**src/rtl/wall_tracker.sv**
```systemverilog
`default_nettype none
// =============================================================================
// wall_tracker: debounced wall-following motor controller with ramped wheels
// rev 1.0
// =============================================================================
module wall_tracker #(
   parameter int SPEED_W      = 6,
   parameter int WHEEL_W      = 8,
   parameter int DEBOUNCE_CYC = 16,
   parameter int TURN_CYC     = 64,
   parameter int LOST_CYC     = 256,
   parameter int RAMP_STEP    = 1,
   parameter int FOLLOW_LEFT  = 0
) (
   input  logic                      clk,
   input  logic                      reset,
   input  logic                      enable,
   input  logic                      sensor_left,
   input  logic                      sensor_right,
   input  logic                      sensor_wall,
   input  logic [SPEED_W-1:0]        speed,
   output logic signed [WHEEL_W-1:0] wheel_left,
   output logic signed [WHEEL_W-1:0] wheel_right,
   output logic [2:0]                state
);

   localparam int CNT_W   = $clog2(DEBOUNCE_CYC + 1);
   localparam int TMR_CYC = (LOST_CYC > TURN_CYC) ? LOST_CYC : TURN_CYC;
   localparam int TMR_W   = $clog2(TMR_CYC) + 1;
   localparam logic [CNT_W-1:0]        C_CNT_LAST = CNT_W'(DEBOUNCE_CYC - 1);
   localparam logic [TMR_W-1:0]        C_TURN_END = TMR_W'(TURN_CYC - 1);
   localparam logic [TMR_W-1:0]        C_LOST_END = TMR_W'(LOST_CYC - 1);
   localparam logic [TMR_W-1:0]        C_TMR_MAX  = '1;
   localparam logic signed [WHEEL_W:0] C_STEP     = (WHEEL_W+1)'(RAMP_STEP);

   typedef enum logic [2:0] {
      S_IDLE        = 3'd0,
      S_SEEK        = 3'd1,
      S_FOLLOW      = 3'd2,
      S_TURN_AWAY   = 3'd3,
      S_TURN_TOWARD = 3'd4
   } state_t;

   state_t                     state_q, state_d;
   logic [TMR_W-1:0]           timer_q, timer_d;
   logic [2:0]                 sync1_q, sync1_d, sync2_q, sync2_d;
   logic [2:0]                 filt_q, filt_d;
   logic [CNT_W-1:0]           cnt_q [3];
   logic [CNT_W-1:0]           cnt_d [3];
   logic signed [WHEEL_W-1:0]  wl_q, wl_d, wr_q, wr_d;
   logic signed [WHEEL_W-1:0]  v, h, tgt_l, tgt_r;
   logic                       wall, side;

   // Move cur toward tgt by at most RAMP_STEP; the extra bit keeps the
   // difference from wrapping at the signed extremes.
   function automatic logic signed [WHEEL_W-1:0] ramp(
      input logic signed [WHEEL_W-1:0] cur,
      input logic signed [WHEEL_W-1:0] tgt
   );
      logic signed [WHEEL_W:0] cur_x, tgt_x, diff, nxt;
      cur_x = {cur[WHEEL_W-1], cur};
      tgt_x = {tgt[WHEEL_W-1], tgt};
      diff  = tgt_x - cur_x;
      if (diff > C_STEP) begin
         nxt = cur_x + C_STEP;
      end else if (diff < -C_STEP) begin
         nxt = cur_x - C_STEP;
      end else begin
         nxt = tgt_x;
      end
      return nxt[WHEEL_W-1:0];
   endfunction

   // Bit 0 = left, 1 = right, 2 = wall; all active-low, idle high.
   always_comb begin
      sync1_d = {sensor_wall, sensor_right, sensor_left};
      sync2_d = sync1_q;
      filt_d  = filt_q;
      for (int i = 0; i < 3; i++) begin
         cnt_d[i] = '0;
         if (sync2_q[i] != filt_q[i]) begin
            if (cnt_q[i] == C_CNT_LAST) begin
               filt_d[i] = sync2_q[i];
            end else begin
               cnt_d[i] = cnt_q[i] + 1'b1;
            end
         end
      end
   end

   assign wall = ~filt_q[2];
   assign side = (FOLLOW_LEFT != 0) ? ~filt_q[0] : ~filt_q[1];

   always_comb begin
      state_d = state_q;
      if (!enable) begin
         state_d = S_IDLE;
      end else begin
         case (state_q)
            S_IDLE:   state_d = S_SEEK;
            S_SEEK: begin
               if (wall)      state_d = S_TURN_AWAY;
               else if (side) state_d = S_FOLLOW;
            end
            S_FOLLOW: begin
               if (wall)       state_d = S_TURN_AWAY;
               else if (!side) state_d = S_TURN_TOWARD;
            end
            S_TURN_AWAY: begin
               if (!wall && (timer_q >= C_TURN_END)) begin
                  state_d = side ? S_FOLLOW : S_SEEK;
               end
            end
            S_TURN_TOWARD: begin
               if (wall)                         state_d = S_TURN_AWAY;
               else if (side)                    state_d = S_FOLLOW;
               else if (timer_q >= C_LOST_END)   state_d = S_SEEK;
            end
            default:  state_d = S_IDLE;
         endcase
      end

      if (state_d != state_q) begin
         timer_d = '0;
      end else if (timer_q == C_TMR_MAX) begin
         timer_d = timer_q;
      end else begin
         timer_d = timer_q + 1'b1;
      end
   end

   // Targets follow the state currently held; the ramp absorbs any jump.
   always_comb begin
      v     = {{(WHEEL_W-SPEED_W){1'b0}}, speed};
      h     = {1'b0, v[WHEEL_W-1:1]};
      tgt_l = '0;
      tgt_r = '0;
      case (state_q)
         S_SEEK, S_FOLLOW: begin
            tgt_l = v;
            tgt_r = v;
         end
         S_TURN_AWAY: begin
            if (FOLLOW_LEFT != 0) begin
               tgt_l = v;
               tgt_r = -v;
            end else begin
               tgt_l = -v;
               tgt_r = v;
            end
         end
         S_TURN_TOWARD: begin
            if (FOLLOW_LEFT != 0) begin
               tgt_l = h;
               tgt_r = v;
            end else begin
               tgt_l = v;
               tgt_r = h;
            end
         end
         default: begin
            tgt_l = '0;
            tgt_r = '0;
         end
      endcase
      wl_d = ramp(wl_q, tgt_l);
      wr_d = ramp(wr_q, tgt_r);
   end

   always_ff @(posedge clk) begin
      if (reset) begin
         state_q <= S_IDLE;
         timer_q <= '0;
         sync1_q <= 3'b111;
         sync2_q <= 3'b111;
         filt_q  <= 3'b111;
         for (int i = 0; i < 3; i++) cnt_q[i] <= '0;
         wl_q    <= '0;
         wr_q    <= '0;
      end else begin
         state_q <= state_d;
         timer_q <= timer_d;
         sync1_q <= sync1_d;
         sync2_q <= sync2_d;
         filt_q  <= filt_d;
         for (int i = 0; i < 3; i++) cnt_q[i] <= cnt_d[i];
         wl_q    <= wl_d;
         wr_q    <= wr_d;
      end
   end

   assign wheel_left  = wl_q;
   assign wheel_right = wr_q;
   assign state       = state_q;

endmodule
`default_nettype wire

```
**config.mk**
```make
export PLATFORM = asap7
export DESIGN_NAME = wall_tracker
export DESIGN_NICKNAME = d
export VERILOG_FILES = /design/src/rtl/wall_tracker.sv
export SDC_FILE = /design/constraint.sdc
export NUM_CORES = 1
export LEC_CHECK = 0
export ABC_AREA = 1
export BUFFER_PORTS_ARGS = -buffer_cell BUFx2_ASAP7_75t_R
export CAP_MARGIN = 30
export CELL_PAD_IN_SITES_DETAIL_PLACEMENT = 1
export CELL_PAD_IN_SITES_GLOBAL_PLACEMENT = 1
export CORE_MARGIN = 0.5
export CORE_UTILIZATION = 48
export CORNER = TC
export CTS_CLUSTER_SIZE = 20
export DETAILED_ROUTE_END_ITERATION = 16
export PLACE_DENSITY = 0.83
export SLEW_MARGIN = 0
export SYNTH_ARGS = -nofsm -noshare
export SYNTH_HDL_FRONTEND = slang
export SYNTH_SLANG_ARGS = --single-unit
```
**constraint.sdc**
```tcl
# times in ps, capacitances in fF
create_clock -name clk -period 670 [get_ports clk]
set_clock_uncertainty 10 [all_clocks]
set_input_delay 134 -clock clk [delete_from_list [all_inputs] [get_ports clk]]
set_output_delay 134 -clock clk [all_outputs]
set_load 2 [all_outputs]
```
== After elaboration in Yosys (flattened, before gate mapping) ==
Memories as Yosys holds them, arrays and structs flattened.
Cells that the tools add are included.

* Bits in writable memories: 15
* Input port bits: 12
* Memories: 1
* Word-level logic and storage cells: 79
* Register bits: 37

{| class="wikitable"
|+ Memory list
! memory !! depth !! bits a word !! read ports !! clocked after Yosys merged registers in !! wr ports !! RTL line !! source
|-
| cnt_q || 3 || 5 || 3 || 0 || 3 || 48 || <nowiki>logic [CNT_W-1:0] cnt_q [3];</nowiki>
|}

* Add/sub/neg operators: 11
* Bitwise gates (word level): 3
* Equal/unequal tests: 12
* Reductions and logical operators: 8
* Order comparisons: 6
* Muxes and demuxes: 29

{| class="wikitable"
|+ Operators by type and width
! cell !! count
|-
| $mux W5 || 9
|-
| $mux W8 || 4
|-
| $mux W3 || 9
|-
| $gt A9 B2 Y1 const B || 2
|-
| $lt A9 B1 Y1 const B || 2
|-
| $add A8 B2 Y8 const B || 2
|-
| $pmux W8 S2 || 1
|-
| $sub A8 B2 Y8 const B || 2
|-
| $add A5 B1 Y5 const B || 3
|-
| $eq A5 B4 Y1 const B || 3
|-
| $pmux W3 S5 || 1
|-
| $pmux W6 S2 || 1
|-
| $add A9 B1 Y9 const B || 1
|-
| $eq A9 B9 Y1 const B || 1
|-
| $ge A9 B6 Y1 const B || 1
|-
| $ge A9 B8 Y1 const B || 1
|-
| $sub A7 B8 Y9 || 1
|-
| $sub A8 B8 Y9 || 1
|-
| $neg A6 Y8 || 1
|-
| $eq A3 B2 Y1 const B || 2
|-
| $reduce_and A2 Y1 || 3
|-
| $reduce_or A3 Y1 || 2
|-
| $eq A3 B1 Y1 const B || 1
|-
| $eq A3 B3 Y1 const B || 1
|-
| other kinds (8) || 14
|}

== Depth between registers and ports, before layout ==
Gate-level depths: netlist of run 1.

* Depth after elaboration: 8
* Gate-level depth with buffers: 24
* Mapped depth without buffers: 22

== Worst setup path after synthesis of run 1 ==
OpenSTA, ideal clock, no wires.

* Path type: input port to flip-flop
* Start point: input speed[2]
* End point: register wl_q[6], in the netlist wheel_left[6]
* Path buffers: 1
* Slack: 66.1 ps
* Stages on the path: 20
* Data arrival time: 573.3 ps
* Library setup time: 20.6 ps
* Data required time: 639.4 ps
* Cells stage by stage: INVx1 -> NOR2x1 -> INVx1 -> NAND3x1 -> NAND3x1 -> OAI21x1 -> OAI21x1 -> AOI221x1 -> AO21x1 -> FAx1 -> INVx1 -> OR3x1 -> NOR2x1 -> NAND2x1 -> NOR2x1 -> NAND2x1 -> OAI21x1 -> BUFx6f -> AO21x1 -> AOI21x1

* Word-level cells in the longest chain between the ends: 6
* Elaborated cells between the ends (all ways): 7
* Classes of those cells: add/sub (2); order compare (2); mux (3)

{| class="wikitable"
|+ Ends and longest elaborated chain
! item !! RTL line !! source
|-
| start: declaration || 21 || <nowiki>input logic [SPEED_W-1:0] speed,</nowiki>
|-
| $neg A6 Y8 || 148 || <nowiki>tgt_l = -v;</nowiki>
|-
| $pmux W8 S2 (*) || 138 || <nowiki>case (state_q)</nowiki>
|-
| $sub A8 B8 Y9 || 63 || <nowiki>diff = tgt_x - cur_x;</nowiki>
|-
| $lt A9 B1 Y1 || 66 || <nowiki>end else if (diff < -C_STEP) begin</nowiki>
|-
| $mux W8 || 66 ||
|-
| $mux W8 (*) || 64 || <nowiki>if (diff > C_STEP) begin</nowiki>
|-
| end signal: assignment || 187 || <nowiki>wl_q <= wl_d;</nowiki>
|-
| end: declaration || 50 || <nowiki>logic signed [WHEEL_W-1:0] wl_q, wl_d, wr_q, wr_d;</nowiki>
|}

Mark *: on every way between the ends. The rest lies on a longest branch, timed or not.
A chain may end at the register's enable or synchronous reset.

== Worst setup path in the final report of run 1 ==
* Start point: register state_q[0], in the netlist state[0]
* End point: register wr_q[0], in the netlist wheel_right[0]

* Word-level cells in the longest chain between the ends: 7
* Elaborated cells between the ends (all ways): 11
* Classes of those cells: add/sub (1); order compare (2); eq/ne (4); mux (3); reduce/logical (1)

{| class="wikitable"
|+ Ends and longest elaborated chain
! item !! RTL line !! source
|-
| start: declaration || 44 || <nowiki>state_t state_q, state_d;</nowiki>
|-
| start signal: assignment || 181 || <nowiki>state_q <= state_d;</nowiki>
|-
| $eq A3 B2 Y1 / $eq A3 B1 Y1 (equally long branches) || 138 ||
|-
| $reduce_or A3 Y1 (no line) || -- ||
|-
| $pmux W6 S2 (*) || 138 ||
|-
| $sub A7 B8 Y9 || 63 ||
|-
| $lt A9 B1 Y1 || 66 ||
|-
| $mux W8 || 66 ||
|-
| $mux W8 (*) || 64 ||
|-
| end signal: assignment || 188 || <nowiki>wr_q <= wr_d;</nowiki>
|-
| end: declaration || 50 ||
|}

Marks and branches as above.

==> flow_metrics.py, run 1 <==
metrics = {
    "outcome": {
        "status": "completed",
    },
    "drt": {
        "routed_wl_um": 971,
        "dr.pass1.iters": 2,
        "drtIter0Drc": 60,
        "ant_nets": 0,
        "vias": 3684,
        "drc": 0,
        "detail_route.vias_per_cell": 6.28,
        "route.detailed.wl_per_inst_um": 1.65,
    },
    "yosys": {
        "synthFlopType": "DFFHQNx1",
        "yosysSeqAreaShare_pct": 22.4,
        "yosys_warnings": 2,
        "synth_cell_type_count": 39,
        "yosys-top-cells-area": "DFFHQNx1 22%, XOR2x2 10%, NAND2x1 8.2%",
        "avgSynthCellArea_sq_um": 0.120,
        "ys_seq_elements": 44,
        "synth_nets": 494,
        "netlist_instances": 477,
        "synth_area_leader_cell": "DFFHQNx1",
        "synth_async_sr_flop_share_pct": 0,
        "yosys.area.top_type_share_pct": 22.4,
        "netlist_area_sq_um": 57.3,
    },
    "sta": {
        "fin_crit_sh_pct": 91.0,
        "slew-limit-headroom_pct": 57.2,
        "setup_viol": 0,
        "hold_violations": 0,
        "slew_viol_final": 0,
        "max_clock_freq_mhz": 1640,
        "fin_crit_ps": 610,
        "rsz0062_at_grt": "no",
        "worstMarginPinSlew_ps": 137,
        "setup_tns_ps": 0,
    },
    "power_and_ir_drop": {
        "p_switching_w": 0.000212,
        "p_sw_share_pct": 46.0,
        "combPwrFrac_pct": 66.9,
        "seq_power_share_pct": 24.0,
        "max-vdd-ir-drop_uv": 5570,
        "cellLeakagePower_nw": 50.8,
        "power.density_nw_per_um2": 7520,
        "pwr-share-clk_pct": 9.1,
        "p_int_w": 0.000250,
    },
    "global_routing": {
        "overflow": 0,
        "grt_pass1_wl_mm": 1.67,
        "grt_max_degree": 21,
        "grt_pass1_vias": 3803,
        "grt_usage_pct": 9.21,
    },
    "worst_setup_path": {
        "critical_path_buf_inv_count": 4,
        "worstSetupEndpointType": "flip-flop",
        "path_cells": "NAND2x2 > NOR2x1 > AO21x1 > INVx1 > NAND2x1 > FAx1 > MAJx2 > INVx1 > OAI21x1 > INVx1 > FAx1 > NOR2x1 > AND4x1 > NAND2x1 > AOI21x1 > NOR2x1 > BUFx3 > NOR2x1 > OAI21x1 > AOI21x1",
        "path_delay_family": "simple AND/OR/NAND/NOR gates",
        "cp.required_ps": 704,
        "critPathMaxStageDelay_ps": 85,
        "critical_path.most_common_cell": "NOR2x1",
        "timing_worst_setup_path_type": "reg2reg",
        "cp_max_fo": 7,
        "startpoint_type": "flip-flop",
        "cp.arrival_ps": 644,
        "cp_slowest_cell": "DFFHQNx1",
    },
    "clock_tree": {
        "cts_resized": 0,
        "clockBufferDepth": 2,
        "numClockSinks": 44,
        "ctsRootBufferMaster": "BUFx4",
        "cts.clk_slew.worst_paths_ps": 29,
        "cts_setup_buffers": 0,
        "numCtsBuffers": 5,
        "clock_latency_ps": 59,
        "htreeDepth": 2,
        "cts_tree": "done",
        "cts_hold_buf": 0,
    },
    "floorplan": {
        "ioPinCount": 31,
        "chipHeight_um": 11.9,
        "die_x_um": 11.9,
        "rows": 40,
        "start_util_pct": 48.9,
        "die_area_sq_um": 142,
        "coreArea_sq_um": 117,
    },
    "place": {
        "hpwl_um": 821,
        "port-buffer-count": 29,
        "gp_congestion": 0.521,
        "dpl_cell_area_sq_um": 60.8,
    },
    "final_layout": {
        "design_area_sq_um": 61.5,
        "fillers": 861,
        "area_growth_pct": 7.30,
        "antenna_cells": 0,
        "drive_gt1_share_pct": 31.0,
        "finalNetCount": 524,
    },
    "job": {
        "drv_cap": 0,
    },
    "min_path": {
        "hold_path.class": "reg2reg",
    },
}
[cells by family after synthesis]
group | after synthesis | share of synthesized area [%]
fa+ha+maj | 7 | 2.24
compound gates | 90 | 17.8
buf+inv | 93 | 9.64
xor+xnor | 40 | 11.2
simple gates | 203 | 36.7
flops | 44 | 22.4
[placed cells by master (no fill, tap or decap), types with 2 or more instances in the layout]
master | netlist | routed
NAND2x2 | 4 | 4
AND3x1 | 12 | 12
NAND3x2 | 3 | 3
NAND3x1 | 14 | 14
AOI22x1 | 2 | 2
AO21x1 | 18 | 18
OR2x2 | 5 | 5
INVx3 | 0 | 2
FAx1 | 5 | 5
NOR2x2 | 6 | 6
AND4x1 | 3 | 3
AOI21x1 | 30 | 30
DFFHQNx1 | 44 | 44
XNOR2x2 | 4 | 4
INVx2 | 8 | 8
MAJx2 | 2 | 2
OAI21x1 | 20 | 20
BUFx3 | 2 | 8
INVx1 | 67 | 67
NAND2x1 | 54 | 54
NOR3x1 | 12 | 12
OR4x1 | 2 | 2
BUFx2 | 9 | 29
OR3x1 | 6 | 6
AOI211x1 | 3 | 3
BUFx4 | 0 | 5
OA21x2 | 11 | 11
XOR2x2 | 36 | 36
NOR2x1 | 53 | 53
AO22x1 | 3 | 3
AND2x2 | 27 | 27
[per-layer routing]
| layer | wire, um | part of all wire, % | global-route usage [%] | vias up |
|---|---|---|---|---|
| M7 | 0 | 0 | 0 | - |
| M3 | 537 | 55 | 21.2 | 109 |
| M2 | 367 | 38 | 19.4 | 2009 |
| M4 | 50 | 5.1 | 1.91 | 19 |
| M5 | 16 | 1.6 | 1.61 | 0 |
| M6 | 0 | 0 | 0 | 0 |
| M1 | - | - | - | 1547 |
[final timing paths]
path,depth (start not counted),end,start,slack (ps)
setup / recovery,20,wheel_right[0],state[0],60
hold / removal,1,sync2_q[2],sync1_q[2],31
setup reg to reg,20,wheel_right[0],state[0],60
hold reg to reg,1,sync2_q[2],sync1_q[2],31
[synthesized netlist by cell type, types with 3 or more instances]
master	n
XNOR2x2	4
AOI21x1	30
AND4x1	3
AND3x1	12
NOR2x1	53
OR3x1	6
FAx1	5
NAND2x2	4
NOR3x1	12
BUFx12f	3
AOI211x1	3
DFFHQNx1	44
OAI21x1	20
AND2x2	27
BUFx2	9
INVx2	8
AO21x1	18
AO22x1	3
XOR2x2	36
NOR2x2	6
INVx1	67
NAND3x2	3
OA21x2	11
NAND2x1	54
OR2x2	5
NAND3x1	14
[stage by stage]
stage / hold slack [ps] / setup WS, ps / cells / total power, W / utilization [%]
finish: 31.5 / 60.5 / 587 / 0.000462 / 52.5
floorplan: 35.7 / 66.1 / 477 / 0.000389 / -
CTS: 32.9 / 58.9 / 587 / 0.000466 / 52.5
detailed placement: 36.8 / 0.704 / 580 / 0.000426 / 51.9
global route: 33.8 / 22.8 / 587 / 0.000484 / 52.5
global placement: 35.8 / 16.6 / 580 / 0.000420 / 51.9
[cell type report]
cell class	instances	area, sq um	area share (%)
inverters	78	3.76	6.12
well taps	80	2.33	3.79
multi-input cells	340	39.0	63.3
repair buffers	38	2.96	4.81
clock buffers	5	0.510	0.830
clock inverters	2	0.146	0.237
flip-flops and latches	44	12.8	20.9
[state kept, by name, indices dropped and copies added, names as in the netlist]
| register | cells |
|---|---|
| sync1_q | 2 |
| cnt_q | 10 |
| wheel_left | 8 |
| sync2_q | 2 |
| wheel_right | 8 |
| state | 3 |
| filt_q | 2 |
| timer_q | 9 |
[power groups by stage]
stage | registers, W | clock network, W | logic (W)
after detailed placement | 0.000115 | 0 | 0.000312
after CTS | 0.000111 | 0.0000429 | 0.000312
after global placement | 0.000114 | 0 | 0.000306
final | 0.000111 | 0.0000420 | 0.000309
after floorplan | 0.000108 | 0 | 0.000281
after global routing | 0.000112 | 0.0000458 | 0.000326
Note: power is estimated with default switching activity, not from simulation.
==> run 2: changes to the inputs <==
--- a/config.mk
+++ b/config.mk
@@ -11,11 +11,11 @@
 export CELL_PAD_IN_SITES_DETAIL_PLACEMENT = 1
 export CELL_PAD_IN_SITES_GLOBAL_PLACEMENT = 1
 export CORE_MARGIN = 0.5
-export CORE_UTILIZATION = 48
+export CORE_UTILIZATION = 42
 export CORNER = TC
 export CTS_CLUSTER_SIZE = 20
 export DETAILED_ROUTE_END_ITERATION = 16
-export PLACE_DENSITY = 0.83
+export PLACE_DENSITY = 0.75
 export SLEW_MARGIN = 0
 export SYNTH_ARGS = -nofsm -noshare
 export SYNTH_HDL_FRONTEND = slang
==> flow_metrics.py, run 2 (synthesized netlist as in run 1, its figures left out) <==
metrics = {
    "final_layout": {
        "largest_reg_flops": 10,
        "drive_gt1_share_pct": 31.0,
        "largest-register": "cnt_q",
        "layout_common_cells": "67 x INVx1, 54 x NAND2x1, 53 x NOR2x1",
        "final_common_cell": "INVx1",
        "finalNetCount": 523,
        "antenna_cells": 0,
        "fillers": 924,
        "area_growth_pct": 8.29,
        "post-route-util_pct": 46.0,
        "reg_top3": "cnt_q x10, timer_q x9",
    },
    "global_routing": {
        "grt_usage_pct": 7.89,
        "grt_max_degree": 21,
        "grt_pass1_wl_mm": 1.66,
        "overflow": 0,
        "grt_pass1_vias": 3844,
    },
    "worst_setup_path": {
        "cp.required_ps": 706,
        "worst_r2r_path_depth": 20,
        "cp.arrival_ps": 659,
        "startpoint_type": "flip-flop",
        "worstSetupEndpointType": "flip-flop",
        "cp_max_fo": 7,
        "timing_worst_setup_path_type": "reg2reg",
    },
    "clock_tree": {
        "cts.clk_slew.worst_paths_ps": 30,
        "clock_latency_ps": 61,
        "clockBufferDepth": 2,
        "htreeDepth": 2,
        "cts_resized": 0,
        "numClockSinks": 44,
        "cts_tree": "done",
        "cts_setup_buffers": 0,
        "ctsRootBufferMaster": "BUFx4",
        "cts_hold_buf": 0,
        "numCtsBuffers": 5,
    },
    "min_path": {
        "whs_path_depth": 1,
        "hold_path.class": "reg2reg",
    },
    "sta": {
        "fin_hold_ws_ps": 31.7,
        "slew-limit-headroom_pct": 56.2,
        "slew_viol_final": 0,
        "fin_ws_ps": 47.8,
        "fin_crit_sh_pct": 92.9,
        "setup_viol": 0,
        "max_clock_freq_mhz": 1610,
        "worstMarginPinSlew_ps": 140,
        "rsz0062_at_grt": "no",
        "hold_violations": 0,
        "fin_crit_ps": 622,
    },
    "power_and_ir_drop": {
        "total_power_w": 0.000480,
        "max-vdd-ir-drop_uv": 2460,
        "power.density_nw_per_um2": 7730,
        "cellLeakagePower_nw": 51.3,
    },
    "floorplan": {
        "rows": 43,
        "start_util_pct": 42.5,
        "ioPinCount": 31,
        "coreArea_sq_um": 135,
        "die_x_um": 12.7,
        "chipHeight_um": 12.7,
        "die_area_sq_um": 161,
    },
    "job": {
        "drv_cap": 0,
    },
    "drt": {
        "drc": 0,
        "vias": 3650,
        "routed_wl_um": 958,
        "drtIter0Drc": 38,
        "ant_nets": 0,
        "dr.pass1.iters": 2,
        "route.detailed.wl_per_inst_um": 1.62,
        "detail_route.vias_per_cell": 6.16,
    },
    "place": {
        "port-buffer-count": 29,
        "hpwl_um": 795,
        "gp_congestion": 0.534,
        "place_ws_ps": -0.323,
    },
    "outcome": {
        "status": "completed",
    },
}
-- run 2: layout make-up --
cell class              count  area [sq um]  area share [%]
multi-input cells         340          39.0            62.8
clock buffers               6         0.948            1.53
well taps                  86          2.51            4.04
repair buffers             37          2.87            4.63
flip-flops and latches     44          12.8            20.7
clock inverters             2         0.190           0.305
inverters                  78          3.76            6.06
-- run 2: worst paths after layout --
path | startpoint | endpoint | slack, ps
setup / recovery | state[1] | wheel_right[2] | 48
hold / removal | sync1_q[1] | sync2_q[1] | 32
setup reg to reg | state[1] | wheel_right[2] | 48
hold reg to reg | sync1_q[1] | sync2_q[1] | 32
-- run 2: layer usage --
layer	vias to the layer above	wire, um	track usage (%)
M7	-	0	0
M6	0	0	0
M5	0	21	1.84
M4	24	31	1.95
M3	57	501	17.1
M2	2024	405	17.1
M1	1545	-	-
-- run 2: per-stage QoR --
stage / std cells / instance area (sq um) / setup TNS, ps
after CTS: 593 / 62.1 / 0
after global routing: 593 / 62.1 / 0
after floorplan: 477 / 57.3 / 0
after global placement: 585 / 60.9 / 0
final: 593 / 62.1 / 0
after detailed placement: 585 / 60.9 / -0.323
-- run 2: report_power, final --
group / total, W / leakage [nW] / internal (W) / switching, W
registers: 0.000111 / 9.75 / 0.0000947 / 0.0000164
clock network: 0.0000609 / 1.54 / 0.0000301 / 0.0000308
logic: 0.000308 / 40.1 / 0.000140 / 0.000168
total: 0.000480 / 51.3 / 0.000265 / 0.000215
-- run 2: critical path, cell delays in order (launching register included) --
cell,delay [ps]
DFFHQNx1,101
NAND2x2,33
NOR2x1,33
AO21x1,35
INVx1,19
NAND2x1,14
FAx1,37
MAJx2,33
INVx1,9
OAI21x1,16
INVx1,15
FAx1,64
NOR2x1,19
AND4x1,34
NAND2x1,13
AOI21x1,18
NOR2x1,28
BUFx6f,32
NOR2x1,14
OAI21x1,12
AOI21x1,14
